--- src/rtl/reg_file_scoreboard_if.sv ---
// Register file bus: write port, two read ports, scoreboard issue port and
// status outputs. The master side drives requests/addresses; the slave side
// (the register file) drives read data, busy flags and the write counter.
interface reg_file_scoreboard_if #(
    parameter int DATA_WIDTH  = 8,
    parameter int ADDR_WIDTH  = 3,
    parameter int COUNT_WIDTH = 16
);
    logic [DATA_WIDTH-1:0]  WRITEDATA;
    logic [ADDR_WIDTH-1:0]  WRITEREG;
    logic                   WRITEENABLE;
    logic [ADDR_WIDTH-1:0]  READREG1;
    logic [ADDR_WIDTH-1:0]  READREG2;
    logic [DATA_WIDTH-1:0]  REGOUT1;
    logic [DATA_WIDTH-1:0]  REGOUT2;
    logic                   BUSYSET;
    logic [ADDR_WIDTH-1:0]  BUSYREG;
    logic                   BUSY1;
    logic                   BUSY2;
    logic [COUNT_WIDTH-1:0] WRITECOUNT;

    modport master (
        output WRITEDATA, WRITEREG, WRITEENABLE, READREG1, READREG2,
               BUSYSET, BUSYREG,
        input  REGOUT1, REGOUT2, BUSY1, BUSY2, WRITECOUNT
    );

    modport slave (
        input  WRITEDATA, WRITEREG, WRITEENABLE, READREG1, READREG2,
               BUSYSET, BUSYREG,
        output REGOUT1, REGOUT2, BUSY1, BUSY2, WRITECOUNT
    );
endinterface

--- src/rtl/reg_file_scoreboard.sv ---
// Parametrised register file with two combinational read ports, one clocked
// write port, per-register pending-write scoreboard, optional hardwired-zero
// register 0 and a saturating accepted-write counter.
// Optional feature: define REGFILE_BYPASS_EN for same-cycle write-to-read
// forwarding of data and busy status.
module reg_file_scoreboard #(
    parameter int DATA_WIDTH  = 8,
    parameter int ADDR_WIDTH  = 3,
    parameter int ZERO_REG0   = 0,
    parameter int COUNT_WIDTH = 16
) (
    input  logic                  CLK,
    input  logic                  RESET,
    reg_file_scoreboard_if.slave  bus
);

    localparam int unsigned DEPTH = 1 << ADDR_WIDTH;

    logic [DATA_WIDTH-1:0]  regs [DEPTH];
    logic [DEPTH-1:0]       busy;
    logic [DEPTH-1:0]       busy_next;
    logic [COUNT_WIDTH-1:0] count;
    logic                   accept;
    logic                   fwd1;
    logic                   fwd2;

    // A write is accepted unless it targets the hardwired-zero register.
    always_comb begin
        accept = bus.WRITEENABLE && !((ZERO_REG0 != 0) && (bus.WRITEREG == '0));
    end

    // Register storage: async clear, write on accepted requests.
    always_ff @(posedge CLK or posedge RESET) begin
        if (RESET) begin
            for (int unsigned i = 0; i < DEPTH; i++) begin
                regs[i] <= '0;
            end
        end else if (accept) begin
            regs[bus.WRITEREG] <= bus.WRITEDATA;
        end
    end

    // Next busy vector: completing write clears first, then an issue to the
    // same register sets it again, so a new issue wins over the write.
    always_comb begin
        busy_next = busy;
        if (accept) begin
            busy_next[bus.WRITEREG] = 1'b0;
        end
        if (bus.BUSYSET) begin
            busy_next[bus.BUSYREG] = 1'b1;
        end
        if (ZERO_REG0 != 0) begin
            busy_next[0] = 1'b0;
        end
    end

    // Scoreboard state.
    always_ff @(posedge CLK or posedge RESET) begin
        if (RESET) begin
            busy <= '0;
        end else begin
            busy <= busy_next;
        end
    end

    // Accepted-write counter, holds at all-ones instead of wrapping.
    always_ff @(posedge CLK or posedge RESET) begin
        if (RESET) begin
            count <= '0;
        end else if (accept && (count != '1)) begin
            count <= count + 1'b1;
        end
    end

`ifdef REGFILE_BYPASS_EN
    // Forward the in-flight write to any read port addressing its target.
    always_comb begin
        fwd1 = accept && !RESET && (bus.READREG1 == bus.WRITEREG);
        fwd2 = accept && !RESET && (bus.READREG2 == bus.WRITEREG);
    end
`else
    // No forwarding: reads see stored state only.
    always_comb begin
        fwd1 = 1'b0;
        fwd2 = 1'b0;
    end
`endif

    // Read port 1 data and busy flag.
    always_comb begin
        if ((ZERO_REG0 != 0) && (bus.READREG1 == '0)) begin
            bus.REGOUT1 = '0;
            bus.BUSY1   = 1'b0;
        end else if (fwd1) begin
            bus.REGOUT1 = bus.WRITEDATA;
            bus.BUSY1   = bus.BUSYSET && (bus.BUSYREG == bus.READREG1);
        end else begin
            bus.REGOUT1 = regs[bus.READREG1];
            bus.BUSY1   = busy[bus.READREG1];
        end
    end

    // Read port 2 data and busy flag.
    always_comb begin
        if ((ZERO_REG0 != 0) && (bus.READREG2 == '0)) begin
            bus.REGOUT2 = '0;
            bus.BUSY2   = 1'b0;
        end else if (fwd2) begin
            bus.REGOUT2 = bus.WRITEDATA;
            bus.BUSY2   = bus.BUSYSET && (bus.BUSYREG == bus.READREG2);
        end else begin
            bus.REGOUT2 = regs[bus.READREG2];
            bus.BUSY2   = busy[bus.READREG2];
        end
    end

    // Counter output.
    always_comb begin
        bus.WRITECOUNT = count;
    end

endmodule
--- src/flat_wrapper.sv ---
// flat-port wrapper written by rule: the top's interface ports become plain ports
module reg_file_scoreboard_flat 
#(
    parameter int DATA_WIDTH  = 8,
    parameter int ADDR_WIDTH  = 3,
    parameter int ZERO_REG0   = 0,
    parameter int COUNT_WIDTH = 16
)
  (CLK, RESET, bus_WRITEDATA, bus_WRITEREG, bus_WRITEENABLE, bus_READREG1, bus_READREG2, bus_BUSYSET, bus_BUSYREG, bus_REGOUT1, bus_REGOUT2, bus_BUSY1, bus_BUSY2, bus_WRITECOUNT);
  reg_file_scoreboard_if #(.DATA_WIDTH(DATA_WIDTH), .ADDR_WIDTH(ADDR_WIDTH), .COUNT_WIDTH(COUNT_WIDTH)) bus_i ();
  input  logic CLK;
  input  logic RESET;
  input wire logic [$bits(bus_i.WRITEDATA)-1:0] bus_WRITEDATA;
  input wire logic [$bits(bus_i.WRITEREG)-1:0] bus_WRITEREG;
  input wire logic [$bits(bus_i.WRITEENABLE)-1:0] bus_WRITEENABLE;
  input wire logic [$bits(bus_i.READREG1)-1:0] bus_READREG1;
  input wire logic [$bits(bus_i.READREG2)-1:0] bus_READREG2;
  input wire logic [$bits(bus_i.BUSYSET)-1:0] bus_BUSYSET;
  input wire logic [$bits(bus_i.BUSYREG)-1:0] bus_BUSYREG;
  output wire logic [$bits(bus_i.REGOUT1)-1:0] bus_REGOUT1;
  output wire logic [$bits(bus_i.REGOUT2)-1:0] bus_REGOUT2;
  output wire logic [$bits(bus_i.BUSY1)-1:0] bus_BUSY1;
  output wire logic [$bits(bus_i.BUSY2)-1:0] bus_BUSY2;
  output wire logic [$bits(bus_i.WRITECOUNT)-1:0] bus_WRITECOUNT;
  assign bus_i.WRITEDATA = bus_WRITEDATA;
  assign bus_i.WRITEREG = bus_WRITEREG;
  assign bus_i.WRITEENABLE = bus_WRITEENABLE;
  assign bus_i.READREG1 = bus_READREG1;
  assign bus_i.READREG2 = bus_READREG2;
  assign bus_i.BUSYSET = bus_BUSYSET;
  assign bus_i.BUSYREG = bus_BUSYREG;
  assign bus_REGOUT1 = bus_i.REGOUT1;
  assign bus_REGOUT2 = bus_i.REGOUT2;
  assign bus_BUSY1 = bus_i.BUSY1;
  assign bus_BUSY2 = bus_i.BUSY2;
  assign bus_WRITECOUNT = bus_i.WRITECOUNT;
  reg_file_scoreboard #(.DATA_WIDTH(DATA_WIDTH), .ADDR_WIDTH(ADDR_WIDTH), .ZERO_REG0(ZERO_REG0), .COUNT_WIDTH(COUNT_WIDTH)) u_core (.CLK(CLK), .RESET(RESET), .bus(bus_i));
endmodule
--- config.mk ---
export PLATFORM = ihp-sg13g2
export DESIGN_NAME = reg_file_scoreboard_flat
export DESIGN_NICKNAME = d
export VERILOG_FILES = /design/src/rtl/reg_file_scoreboard_if.sv /design/src/rtl/reg_file_scoreboard.sv /design/src/flat_wrapper.sv
export SDC_FILE = /design/constraint.sdc
export NUM_CORES = 1
export LEC_CHECK = 0
export BUFFER_PORTS_ARGS = -buffer_cell sg13g2_buf_2
export CORE_MARGIN = 25
export CORE_UTILIZATION = 38
export DETAILED_ROUTE_END_ITERATION = 6
export PLACE_DENSITY = 0.68
export SYNTH_ARGS = -nofsm -noshare
export SYNTH_HDL_FRONTEND = slang
export SYNTH_SLANG_ARGS = --single-unit
--- constraint.sdc ---
create_clock -name CLK -period 3.9 [get_ports CLK]
set_input_delay 0.78 -clock CLK [delete_from_list [all_inputs] [get_ports CLK]]
set_output_delay 0.78 -clock CLK [all_outputs]
set_load 0.03 [all_outputs]
Word-level counts from Yosys, hierarchy flattened
Index checks and enable logic that the tools add are counted.
{ "word_totals": {"reg_bits": 88, "in_bits": 24, "output_inout_bits": 34} }
{ "op_classes": {"n_bitwise": 6, "n_lt_le_gt_ge": 10, "n_reduce_logical": 4, "addsub": 1, "n_mux": 19, "eq_ne": 1} }
{ "ops": {"columns": ["operator", "n"], "rows": [
  ["$bwmux W64", 1],
  ["$mux W8", 7],
  ["$bmux W8 S3", 2],
  ["$demux W8 S3", 1],
  ["$add A16 B1 Y16 const B", 1],
  ["$lt A3 B4 Y1 const B", 4],
  ["$ne A16 B16 Y1 const B", 1],
  ["$ge A4 B4 Y1 const B", 3],
  ["$not A3 Y4", 3],
  ["$and A8 B8 Y8", 1],
  ["$not A8 Y8", 1],
  ["$or A8 B8 Y8", 1],
  ["$bmux W1 S3", 2],
  ["$demux W1 S3", 2],
  ["$ge A3 B1 Y1 const B", 2],
  ["$logic_and A1 B1 Y1", 4],
  ["$lt A4 B1 Y1 const B", 1],
  ["$mux W1", 4]
]} }

Logic depth before layout (Yosys ltp)
Gate-level depths: netlist of the first run.
{ "depth": {"ltp_word": 9, "mapped_depth": 7, "depth_no_buf": 4} }

Worst setup path before layout of the first run
OpenSTA, ideal clock, no wires.
{ "synth_path": {"kind": "in2out", "startpoint": "in bus_READREG1[0]", "endpoint": "out bus_BUSY1", "t_arrival_ns": 1.605, "path_slack_ns": 1.515, "required_ns": 3.120, "path_stages": 4, "cell_sequence": "buf_2 buf_4 mux4_1 mux2_1"} }
{ "synth_via": {"elab_chain_len": 2} }
{ "synth_rtl": {"columns": ["item", "line_no", "text"], "rows": [
  ["from (decl)", "flat_wrapper.sv:16", "input wire logic [$bits(bus_i.READREG1)-1:0] bus_READREG1;"],
  ["$bmux W1 S3", "reg_file_scoreboard.sv:100", "bus.BUSY1 = busy[bus.READREG1];"],
  ["$mux W1 (not written as such)", "reg_file_scoreboard.sv:100", null],
  ["to (decl)", "flat_wrapper.sv:22", "output wire logic [$bits(bus_i.BUSY1)-1:0] bus_BUSY1;"]
]} }
Every way passes these cells. The select of a mux whose other input is x is not followed.

Worst setup path after layout of the first run
{ "layout_path": {"startpoint": "in bus_READREG1[0]", "endpoint": "out bus_REGOUT1[3]"} }
{ "layout_via": {"elab_chain_len": 4} }
{ "layout_rtl": {"columns": ["item", "line_no", "text"], "rows": [
  ["$not A3 Y4 (not written as such)", "reg_file_scoreboard.sv:99", "bus.REGOUT1 = regs[bus.READREG1];"],
  ["$bmux W8 S3", "reg_file_scoreboard.sv:99", null],
  ["$mux W8 (not written as such) (2 in a row)", "reg_file_scoreboard.sv:99", null],
  ["to (decl)", "flat_wrapper.sv:20", "output wire logic [$bits(bus_i.REGOUT1)-1:0] bus_REGOUT1;"]
]} }
Every way passes these cells. The select of a mux whose other input is x is not followed.

==> impl_results.md, run 1 <==
* Avg Inst Size Synth at 25.2 µm²
* Pin count of the biggest net entering global routing at 17
* Post-Syn Area at 8380 µm²
* Cell Chain, Critical Path: buf_2 -> buf_1 -> mux4_1 -> mux2_1 -> buf_2
* Cell with the largest stage delay on the worst path: sg13g2_buf_1
* Drt pass-1 iters at 4
* Worst setup slack before clock tree synthesis at between 1 and 1.5 ns
* Element type at the critical path start: input port
* Fraction of the core area covered by cells at the end of the flow at 0.452
* Final estimated routing congestion in global placement at 0.514
* Worst path most repeated cell: sg13g2_buf_2
* Placement Cell Area at 8810 µm²
* Count of yosys warnings during synthesis at 1
* Number of buffers created by CTS at 17
* Final hold violation count at 0
* Area taken by multi-input logic gates at 3730 µm²
* Antenna violations before repair at 0
* Average detailed-routed wire length per instance at 37.0 µm
* Placeable core region at 21200 µm²
* Wire length of the first global-routing pass at between 20000 and 25000 µm
* Share of cells above drive strength 1 at 0.186
* Final net count at 433
* Unique masters post-synth at 25
* Number of pins with negative max-slew slack in the final report at 0
* CTS H-Tree Depth at 4
* Max Fclk at 0.369 GHz
* Type of the worst setup path: input port to primary output
* Pins over their fanout limit at 1
* Via count of the first global-routing pass at 3190
* Clock sink total at 88
* Transition time at the pin with the least slew margin at 0.445 ns
* HPWL after DPL at 11400 µm
* Synthesized flop and latch total at just under 90
* Area grow syn2layout at 14.6%
* Height of the die at approximately 200 µm
* Post-layout total power at roughly 3 mW
* Total global routing overflow at 0
* Worst path required time at about 3.1 ns
* Overall Global Routing Usage at 0.0539
* Setup TNS Final at 0 ns
* Area of the die at 39400 µm²
* Starting Density at 0.395
* Die X at 199 µm
* Post-synthesis net count at around 360
* Std-Cell Rows at 38
* Number of buffers inserted by post-CTS setup repair at 0
* Final cell area excluding filler cells at 9610 µm²
* Register area share after synthesis at 0.514
* RSZ-0062 raised after global routing: no
* Filler Cell Count at 1184
* Placed cell count at 390
* Worst-skew pair later-pin latency at between 0.2 and 0.3 ns
* Max Root-Sink Buffers at 2
* Status: complete, but fails checks
* Vias per cell at 6.92
* CTS tree: done
* Sequential Area at 4310 µm²
* DRC violations left at 0
* Final setup viols at 0
* Antenna diode count at 0
* Final hold slack at 0.301 ns
* Final critical path time including I/O delays and setup at between 2 and 3 ns
* Overall via count from detail_route at approximately 2900
* Inserted tap cell count at 0
* Drt initial violations at 155
* Max-cap violations at 0
* Max incr delay on CP at just over 0.4 ns
* Worst Clk Skew at between 0.0015 and 0.002 ns
* Kind of end point of the critical path: primary output
* Post_cts resized at 0
* Power Dens Cells at 305 nW/µm²
* Failing checks: fanout limit
* Predominant post-synthesis flop cell: sg13g2_dfrbpq_1
* Worst setup margin at 1.19 ns
* Biggest fanout along the worst timing path at 8
* Hold buffer count at CTS at 0
* Share of the clock period used by the worst path after layout at 0.696
* Filler-free cell count of the finished design at 415
* Total wire length after detailed routing at 15400 µm
* Count of mapped cells out of synthesis at roughly 330
* Leakage power figure at around 800 nW
* Headroom to the max-slew limit at 0.823
* Hold Crit Class: flop to flop
* Clock tree root driver cell: sg13g2_buf_8
* Peak supply drop at 2.65 mV
* Antenna Violating Nets Remaining at 0
* Number of buffer cells added on primary ports at 57
* Data arrival time of the critical path at roughly 1.9 ns
* Clock transition at the registers of the reported paths at 0.03 ns
* Ports placed on the boundary at 58
## state kept, by name (all words and copies together) (netlist names)
signal,cells
u_core.busy,8
u_core.regs,64
u_core.bus.WRITECOUNT,16
## cell usage in the layout (no fill, tap or decap)
master / Yosys / final
sg13g2_buf_1: 20 / 31
sg13g2_inv_1: 6 / 14
sg13g2_nor3_2: 1 / 1
sg13g2_o21ai_1: 8 / 8
sg13g2_a21oi_1: 9 / 9
sg13g2_and3_1: 4 / 4
sg13g2_buf_2: 5 / 57
sg13g2_buf_8: 4 / 1
sg13g2_nor2b_1: 6 / 6
sg13g2_nor3_1: 4 / 4
sg13g2_nand4_1: 5 / 5
sg13g2_nand3_1: 7 / 7
sg13g2_nand2b_1: 6 / 6
sg13g2_mux4_1: 36 / 36
sg13g2_nand2_1: 14 / 14
sg13g2_xor2_1: 2 / 2
sg13g2_and2_2: 1 / 1
sg13g2_and2_1: 3 / 3
sg13g2_dfrbpq_1: 88 / 88
sg13g2_a21o_1: 2 / 2
sg13g2_nor2_1: 11 / 11
sg13g2_and4_1: 3 / 3
sg13g2_mux2_1: 85 / 85
sg13g2_buf_16: 0 / 16
sg13g2_nor2_2: 1 / 1
## cells in the mapped netlist, types with 2 or more instances
cell type / instances / area [µm²]
sg13g2_a21o_1: 2 / 25.4
sg13g2_a21oi_1: 9 / 81.6
sg13g2_and2_1: 3 / 27.2
sg13g2_and3_1: 4 / 50.8
sg13g2_and4_1: 3 / 43.5
sg13g2_buf_1: 20 / 145
sg13g2_buf_2: 5 / 45.4
sg13g2_buf_4: 2 / 29.0
sg13g2_buf_8: 4 / 94.3
sg13g2_dfrbpq_1: 88 / 4310
sg13g2_inv_1: 6 / 32.7
sg13g2_mux2_1: 85 / 1540
sg13g2_mux4_1: 36 / 1370
sg13g2_nand2_1: 14 / 102
sg13g2_nand2b_1: 6 / 54.4
sg13g2_nand3_1: 7 / 63.5
sg13g2_nand4_1: 5 / 54.4
sg13g2_nor2_1: 11 / 79.8
sg13g2_nor2b_1: 6 / 54.4
sg13g2_nor3_1: 4 / 36.3
sg13g2_o21ai_1: 8 / 72.6
sg13g2_xor2_1: 2 / 29.0
## routing by layer
| layer | routed length, µm | GRT usage | vias to the layer above |
|---|---|---|---|
| Metal5 | 0 | 0 | - |
| Metal4 | 97 | 0 | 0 |
| Metal3 | 7100 | 0.0896 | 25 |
| Metal2 | 8170 | 0.130 | 1346 |
| Metal1 | - | - | 1499 |
## cell type report
class	instances	area share
clock buffer	17	0.0780
clock inverter	8	0.00453
inverter	6	0.00340
multi-input combinational	208	0.388
sequential	88	0.449
timing repair buffer	88	0.0773
## worst max-delay path, delay by kind of cell
family,cells,cell delay (ns)
mux,2,0.45
buf+inv,3,0.70
## logic make-up (layout without fill, tap and decap cells)
kind of cell              after synthesis  in the layout  share of synthesized area
AOI/OAI and AO/OA                      19             19                     0.0214
buffers and inverters                  37            119                     0.0413
xor gates and xnor gates                2              2                    0.00346
DFF                                    88             88                      0.514
muxes                                 121            121                      0.348
and+or+nand+nor                        66             66                     0.0721
## final timing paths
kind                                                          to  cells after the start                             startpoint  slack [ns]
max                                               bus_REGOUT1[3]                      5                        bus_READREG1[0]        1.19
min                                     u_core.busy[1]$_DFF_PP0_                      2               u_core.busy[1]$_DFF_PP0_        0.30
max reg2reg                 u_core.bus.WRITECOUNT[3]$_DFFE_PP0P_                      4  u_core.bus.WRITECOUNT[14]$_DFFE_PP0P_        2.64
min reg2reg                             u_core.busy[1]$_DFF_PP0_                      2               u_core.busy[1]$_DFF_PP0_        0.30
max in group asynchronous            u_core.regs[53]$_DFFE_PP0P_                      6                                  RESET        2.18
min in group asynchronous  u_core.bus.WRITECOUNT[14]$_DFFE_PP0P_                      2                                  RESET        0.78
## power by group
group          switching [mW]  internal (mW)  total, mW
Clock                   0.288          0.620      0.908
Combinational           0.214          0.250      0.463
Sequential              0.102           1.46       1.56
No activity file was read; power rests on OpenSTA's default activity.
==> run 2, diff against run 1 <==
==> constraint.sdc (replaced) <==
create_clock -name CLK -period 2.7 [get_ports CLK]
set_input_delay 0.54 -clock CLK [delete_from_list [all_inputs] [get_ports CLK]]
set_output_delay 0.54 -clock CLK [all_outputs]
set_load 0.03 [all_outputs]
==> run 2 against run 1 <==
  * The run still ends with fanout limit unresolved
  * Utilization rose by 0.085 points
  * Critical path depth stayed put
  * Hold slack worse by 0.0060 ns
  * Sequential power rose by 45%
  * Total power increased by 44%
  * Final area is 0.19% higher
  * Sequential share of layout area decreased by 0.085 points
  * Register-to-register slack got worse by 1.2 ns
  * Global-route usage down 0.14 points
  * Non-clock buffer count rose by 2
  * Clock power grew 43%
  * Count of clock-buffer cells in the layout stayed put
  * Critical endpoint is now bus_BUSY2
==> impl_results.md, run 2 (synthesis results as in run 1) <==
* Hold buffer count at CTS at 0 (unchanged)
* Hold Crit Class: flop to flop
* Leakage power figure at 804 nW (+0.34%)
* Ports placed on the boundary at 58 (unchanged)
* Starting Density at 0.395 (unchanged)
* Final hold violation count at 0 (unchanged)
* Total wire length after detailed routing at 15200 µm (-0.96%)
* Internal portion of total power at 3.36 mW (+44%)
* Status: complete, but fails checks
* Register share of total power at 0.533 (about the same)
* Final critical path time including I/O delays and setup at 2.07 ns
* Final cell area excluding filler cells at 9620 µm² (+0.19%)
* CTS tree: done
* Share of the clock period used by the worst path after layout at 0.768
* Worst path required time at 2.16 ns (-0.96 ns)
* Average detailed-routed wire length per instance at 36.5 µm (-1.4%)
* Kind of end point of the critical path: primary output
* Peak supply drop at 4.50 mV (+70%)
* HPWL after DPL at 11600 µm (+1.1%)
* Clock transition at the registers of the reported paths at 0.03 ns (about the same)
* Area grow syn2layout at 14.8%
* Commonest non-fill, non-tap cell in the layout: sg13g2_dfrbpq_1
* CTS H-Tree Depth at 4 (unchanged)
* Type of the worst setup path: input port to primary output
* Area taken by multi-input logic gates at 3730 µm² (unchanged)
* Number of buffer cells added on primary ports at 57 (unchanged)
* Max-cap violations at 0 (unchanged)
* Sw Ratio at 0.205 (-0.000572)
* Height of the die at 199 µm (unchanged)
* Std-Cell Rows at 38 (unchanged)
* DRC violations left at 0 (unchanged)
* Filler Cell Count at 1161 (-1.9%)
* Final net count at 435 (+0.46%)
* Number of buffers created by CTS at 17 (unchanged)
* Final hold slack at 0.295 ns (-0.00603 ns)
* Sequential Area at 4310 µm² (unchanged)
* Biggest fanout along the worst timing path at 8 (unchanged)
* Register bank with the most flops: u_core.regs
* Transition time at the pin with the least slew margin at 0.462 ns (+0.0174 ns)
* Die X at 199 µm (unchanged)
* Filler-free cell count of the finished design at 417 (+0.48%)
* Max Root-Sink Buffers at 2 (unchanged)
* Element type at the critical path start: input port
* Wire length the detailed router placed on Metal2 at 8370 µm (+2.4%)
* Routed length on Metal3 at 6720 µm (-5.3%)
* Power Dens Cells at 440 nW/µm² (+44%)
* Pin count of the biggest net entering global routing at 17 (unchanged)
* Share of cells above drive strength 1 at 0.189 (+0.00391)
* Antenna diode count at 0 (unchanged)
* Vias per cell at 6.89 (-0.34%)
* Placed cell count at 392 (+0.51%)
* Via count of the first global-routing pass at 3130 (-1.9%)
* Max Fclk at 0.482 GHz
* Fraction of the core area covered by cells at the end of the flow at 0.453 (+0.000854)
* Clock sink total at 88 (unchanged)
* Final setup viols at 0 (unchanged)
* Worst setup slack before clock tree synthesis at 0.611 ns (-0.579 ns)
* Inserted tap cell count at 0 (unchanged)
* Most frequent cells in the layout: 88 x sg13g2_dfrbpq_1, 85 x sg13g2_mux2_1, 59 x sg13g2_buf_2, 36 x sg13g2_mux4_1, 31 x sg13g2_buf_1
* Number of pins with negative max-slew slack in the final report at 0 (unchanged)
* Drt pass-1 iters at 4 (unchanged)
* Worst setup margin at 0.626 ns (-0.560 ns)
* Wire length of the first global-routing pass at 23000 µm (-1.7%)
* Worst-skew pair later-pin latency at 0.29 ns (about the same)
* Reported net switching power at 0.868 mW (+44%)
* Post-layout total power at 4.23 mW (+44%)
* Placement Cell Area at 8830 µm² (+0.21%)
* Data arrival time of the critical path at 1.53 ns (-0.40 ns)
* Max FFs per register at 64 (unchanged)
* Final estimated routing congestion in global placement at 0.513 (-0.12%)
* Antenna Violating Nets Remaining at 0 (unchanged)
* Overall Global Routing Usage at 0.0525 (-0.00139)
* Clock share of power at 0.308 (-0.002)
* Pins over their fanout limit at 1 (unchanged)
* Area of the die at 39400 µm² (unchanged)
* RSZ-0062 raised after global routing: no
* Setup TNS Final at 0 ns (unchanged)
* Failing checks: fanout limit
* Clock tree root driver cell: sg13g2_buf_8
* Placeable core region at 21200 µm² (unchanged)
* Wire length on Metal4 at 133 µm (+37%)
* Antenna violations before repair at 0 (unchanged)
* Total global routing overflow at 0 (unchanged)
* Overall via count from detail_route at 2874 (+0.14%)
* Uppermost layer routed: Metal4
* Logic pwr share at 0.159 (about the same)
* Headroom to the max-slew limit at 0.816 (-0.00693)
* Number of buffers inserted by post-CTS setup repair at 0 (unchanged)
* Post_cts resized at 0 (unchanged)
* Drt initial violations at 155 (unchanged)
* Worst Clk Skew at 0.00143 ns (-0.000453 ns)
-- run 2: worst paths after layout --
check	from	end	slack (ns)	cells past startpoint
worst max-delay path	bus_READREG2[0]	bus_BUSY2	0.63	5
worst min-delay path	u_core.busy[1]$_DFF_PP0_	u_core.busy[1]$_DFF_PP0_	0.30	2
worst max register to register	u_core.bus.WRITECOUNT[12]$_DFFE_PP0P_	u_core.bus.WRITECOUNT[4]$_DFFE_PP0P_	1.47	4
worst min register to register	u_core.busy[1]$_DFF_PP0_	u_core.busy[1]$_DFF_PP0_	0.30	2
max in group asynchronous	RESET	u_core.regs[45]$_DFFE_PP0P_	1.42	5
min in group asynchronous	RESET	u_core.regs[42]$_DFFE_PP0P_	0.55	2
-- run 2: metal layers --
layer   track usage  up-vias
Metal1            -     1500
Metal2        0.130     1357
Metal5            0        -
Metal3       0.0837       17
Metal4      0.00113        0
-- run 2: cell type report --
type                            count  area share
Clock buffer                       17      0.0779
Timing Repair Buffer               90      0.0790
Sequential cell                    88       0.448
Inverter                            6     0.00339
Multi-Input combinational cell    208       0.387
Clock inverter                      8     0.00452
-- run 2: power groups by stage --
stage          Sequential [mW]  Clock [mW]  Combinational [mW]
6_report                  2.26        1.30               0.674
5_1_grt                   2.28        1.37               0.729
4_1_cts                   2.26        1.32               0.685
3_5_place_dp              2.27           0               0.680
3_3_place_gp              2.26           0               0.668
2_1_floorplan             2.27           0               0.483
-- run 2: worst max-delay path, stage by stage --
cell           delay, ns
sg13g2_buf_2        0.11
sg13g2_buf_1        0.33
sg13g2_mux4_1       0.32
sg13g2_mux2_1       0.12
sg13g2_buf_2        0.11
==> run 3, diff against run 2 <==
--- a/config.mk
+++ b/config.mk
@@ -9,7 +9,7 @@
 export CORE_MARGIN = 25
 export CORE_UTILIZATION = 38
 export DETAILED_ROUTE_END_ITERATION = 6
-export PLACE_DENSITY = 0.68
+export PLACE_DENSITY = 0.7
 export SYNTH_ARGS = -nofsm -noshare
 export SYNTH_HDL_FRONTEND = slang
 export SYNTH_SLANG_ARGS = --single-unit
==> constraint.sdc (replaced) <==
create_clock -name CLK -period 1.7 [get_ports CLK]
set_input_delay 0.34 -clock CLK [delete_from_list [all_inputs] [get_ports CLK]]
set_output_delay 0.34 -clock CLK [all_outputs]
set_load 0.03 [all_outputs]
==> run 3 against run 2 <==
  * Sequential share of layout area is 0.47 points lower
  * Sequential cell count stayed put
  * Die area stayed put
  * Clock skew hardly changed
  * Global-route usage is 0.15 points higher
  * First-iteration DRC count is 3.2% lower
  * Wire length is 1.2% higher
  * Critical path depth stayed put
  * The run still ends with fanout limit unresolved
  * Cell count is 1.2% higher
  * Largest power group unchanged
  * Largest cell class unchanged
  * Non-clock buffer count is 5 higher
==> impl_results.md, run 3 (synthesis results as in run 1) <==
* Register bank with the most flops: u_core.regs
* Type of the worst setup path: input port to primary output
* Clock transition at the registers of the reported paths at 0.03 ns (about the same)
* Power Dens Cells at 693 nW/µm² (+58%)
* Max-cap violations at 0 (unchanged)
* Overall via count from detail_route at 2901 (+0.94%)
* Reg2Reg Capture Point: u_core.bus.WRITECOUNT[14]$_DFFE_PP0P_
* Worst path required time at 1.36 ns (-0.80 ns)
* Post_cts resized at 0 (unchanged)
* Drt initial violations at 150 (-3.2%)
* Pins over their fanout limit at 1 (unchanged)
* DRC violations left at 0 (unchanged)
* Area grow syn2layout at 16.0%
* Wire length the detailed router placed on Metal2 at 7750 µm (-7.4%)
* Die X at 199 µm (unchanged)
* HPWL after DPL at 11900 µm (+2.4%)
* RSZ-0062 raised after global routing: no
* Ports placed on the boundary at 58 (unchanged)
* Peak supply drop at 8.76 mV (+95%)
* Total global routing overflow at 0 (unchanged)
* Average detailed-routed wire length per instance at 36.5 µm (about the same)
* Placement Cell Area at 8930 µm² (+1.2%)
* Status: complete, but fails checks
* Uppermost layer routed: Metal4
* Number of buffers inserted by post-CTS setup repair at 0 (unchanged)
* Sequential Area at 4310 µm² (unchanged)
* Worst Reg2Reg Path Length in Cells at 4 (unchanged)
* Final hold slack at 0.272 ns (-0.0234 ns)
* Clock tree root driver cell: sg13g2_buf_8
* Inserted tap cell count at 0 (unchanged)
* Antenna Violating Nets Remaining at 0 (unchanged)
* Final hold violation count at 0 (unchanged)
* Max FFs per register at 64 (unchanged)
* Via count of the first global-routing pass at 3196 (+2.1%)
* Placeable core region at 21200 µm² (unchanged)
* Overall Global Routing Usage at 0.0540 (+0.00149)
* Source of the worst register-to-register timing path: u_core.bus.WRITECOUNT[2]$_DFFE_PP0P_
* Final setup viols at 0 (unchanged)
* Max Root-Sink Buffers at 2 (unchanged)
* Hold Path Sink: u_core.busy[5]$_DFF_PP0_
* Hold buffer count at CTS at 0 (unchanged)
* CTS tree: done
* Area taken by multi-input logic gates at 3730 µm² (unchanged)
* Max Fclk at 0.644 GHz
* Number of pins with negative max-slew slack in the final report at 0 (unchanged)
* Worst-skew pair later-pin latency at 0.29 ns (about the same)
* Share of the clock period used by the worst path after layout at 0.914
* Vias per cell at 6.87 (-0.26%)
* Hold Crit Class: input port to flop
* Number of buffer cells added on primary ports at 57 (unchanged)
* Clock sink total at 88 (unchanged)
* Leakage power figure at 796 nW (-1.0%)
* Routed length on Metal3 at 7460 µm (+11%)
* Worst Clk Skew at 0.00154 ns (+0.000110 ns)
* Commonest non-fill, non-tap cell in the layout: sg13g2_dfrbpq_1
* Setup TNS Final at 0 ns (unchanged)
* Final estimated routing congestion in global placement at 0.529 (+3.0%)
* Post-layout total power at 6.74 mW (+59%)
* Antenna diode count at 0 (unchanged)
* Hold Path Stages at 3 (+1)
* Most frequent cells in the layout: 88 x sg13g2_dfrbpq_1, 85 x sg13g2_mux2_1, 68 x sg13g2_buf_2, 36 x sg13g2_mux4_1, 23 x sg13g2_buf_1
* Total wire length after detailed routing at 15400 µm (+1.2%)
* Filler Cell Count at 1177 (+1.4%)
* Slack of the worst reg-to-reg path at 0.52 ns (-0.95 ns)
* Final cell area excluding filler cells at 9730 µm² (+1.1%)
* Pin count of the biggest net entering global routing at 17 (unchanged)
* Area of the die at 39400 µm² (unchanged)
* Element type at the critical path start: input port
* Wire length of the first global-routing pass at 23700 µm (+3.1%)
* Final net count at 440 (+1.1%)
* Share of cells above drive strength 1 at 0.220 (+0.0309)
* Transition time at the pin with the least slew margin at 0.351 ns (-0.111 ns)
* Headroom to the max-slew limit at 0.860 (+0.0443)
* Hold path startpoint: bus_BUSYREG[2]
* Wire length on Metal4 at 201 µm (+51%)
* Data arrival time of the critical path at 1.21 ns (-0.32 ns)
* Antenna violations before repair at 0 (unchanged)
* Starting Density at 0.395 (unchanged)
* Biggest fanout along the worst timing path at 8 (unchanged)
* Failing checks: fanout limit
* Kind of end point of the critical path: primary output
* Std-Cell Rows at 38 (unchanged)
* Number of buffers created by CTS at 17 (unchanged)
* Final critical path time including I/O delays and setup at 1.55 ns
* Height of the die at 199 µm (unchanged)
* Drt pass-1 iters at 4 (unchanged)
* CTS H-Tree Depth at 4 (unchanged)
run 3: power by group:
group / internal [mW] / total, mW / switching (mW)
Combinational: 0.579 / 1.08 / 0.500
Clock: 1.42 / 2.08 / 0.653
Sequential: 3.35 / 3.58 / 0.235
Total: 5.35 / 6.74 / 1.39
run 3: through the flow:
step | util | cells | setup slack, ns
finish | 0.458 | 422 | 0.146
detailed placement | 0.421 | 397 | 0.167
global placement | 0.421 | 397 | 0.185
CTS | 0.458 | 422 | 0.133
global route | 0.458 | 422 | 0.0992
floorplan | - | 333 | 0.195
run 3: worst max path at each step:
stage / from / to / slack [ns] / depth (start not counted)
after floorplan: bus_READREG1[0] / bus_BUSY1 / 0.19 / 4
after global placement: bus_READREG2[0] / bus_BUSY2 / 0.19 / 5
after detailed placement: bus_READREG2[0] / bus_BUSY2 / 0.17 / 5
after CTS: bus_READREG2[0] / bus_BUSY2 / 0.13 / 5
after global routing: bus_READREG2[0] / bus_BUSY2 / 0.1 / 5
final: bus_READREG2[0] / bus_BUSY2 / 0.15 / 5
run 3: cell type report:
cell class,count,share of cell area
multi-input combinational,208,0.383
sequential,88,0.443
clock inverter,8,0.00448
clock buffer,17,0.0771
timing repair buffer,95,0.0884
inverter,6,0.00354
run 3: routing by layer:
| layer | track usage | vias to the layer above |
|---|---|---|
| Metal1 | - | 1515 |
| Metal2 | 0.126 | 1354 |
| Metal3 | 0.0929 | 32 |
| Metal4 | 0.000338 | 0 |
| Metal5 | 0 | - |
run 3: critical path, stage by stage:
cell and delay, ns:
sg13g2_buf_2 0.09, sg13g2_buf_2 0.21, sg13g2_mux4_1 0.29, sg13g2_mux2_1 0.15, sg13g2_buf_2 0.13
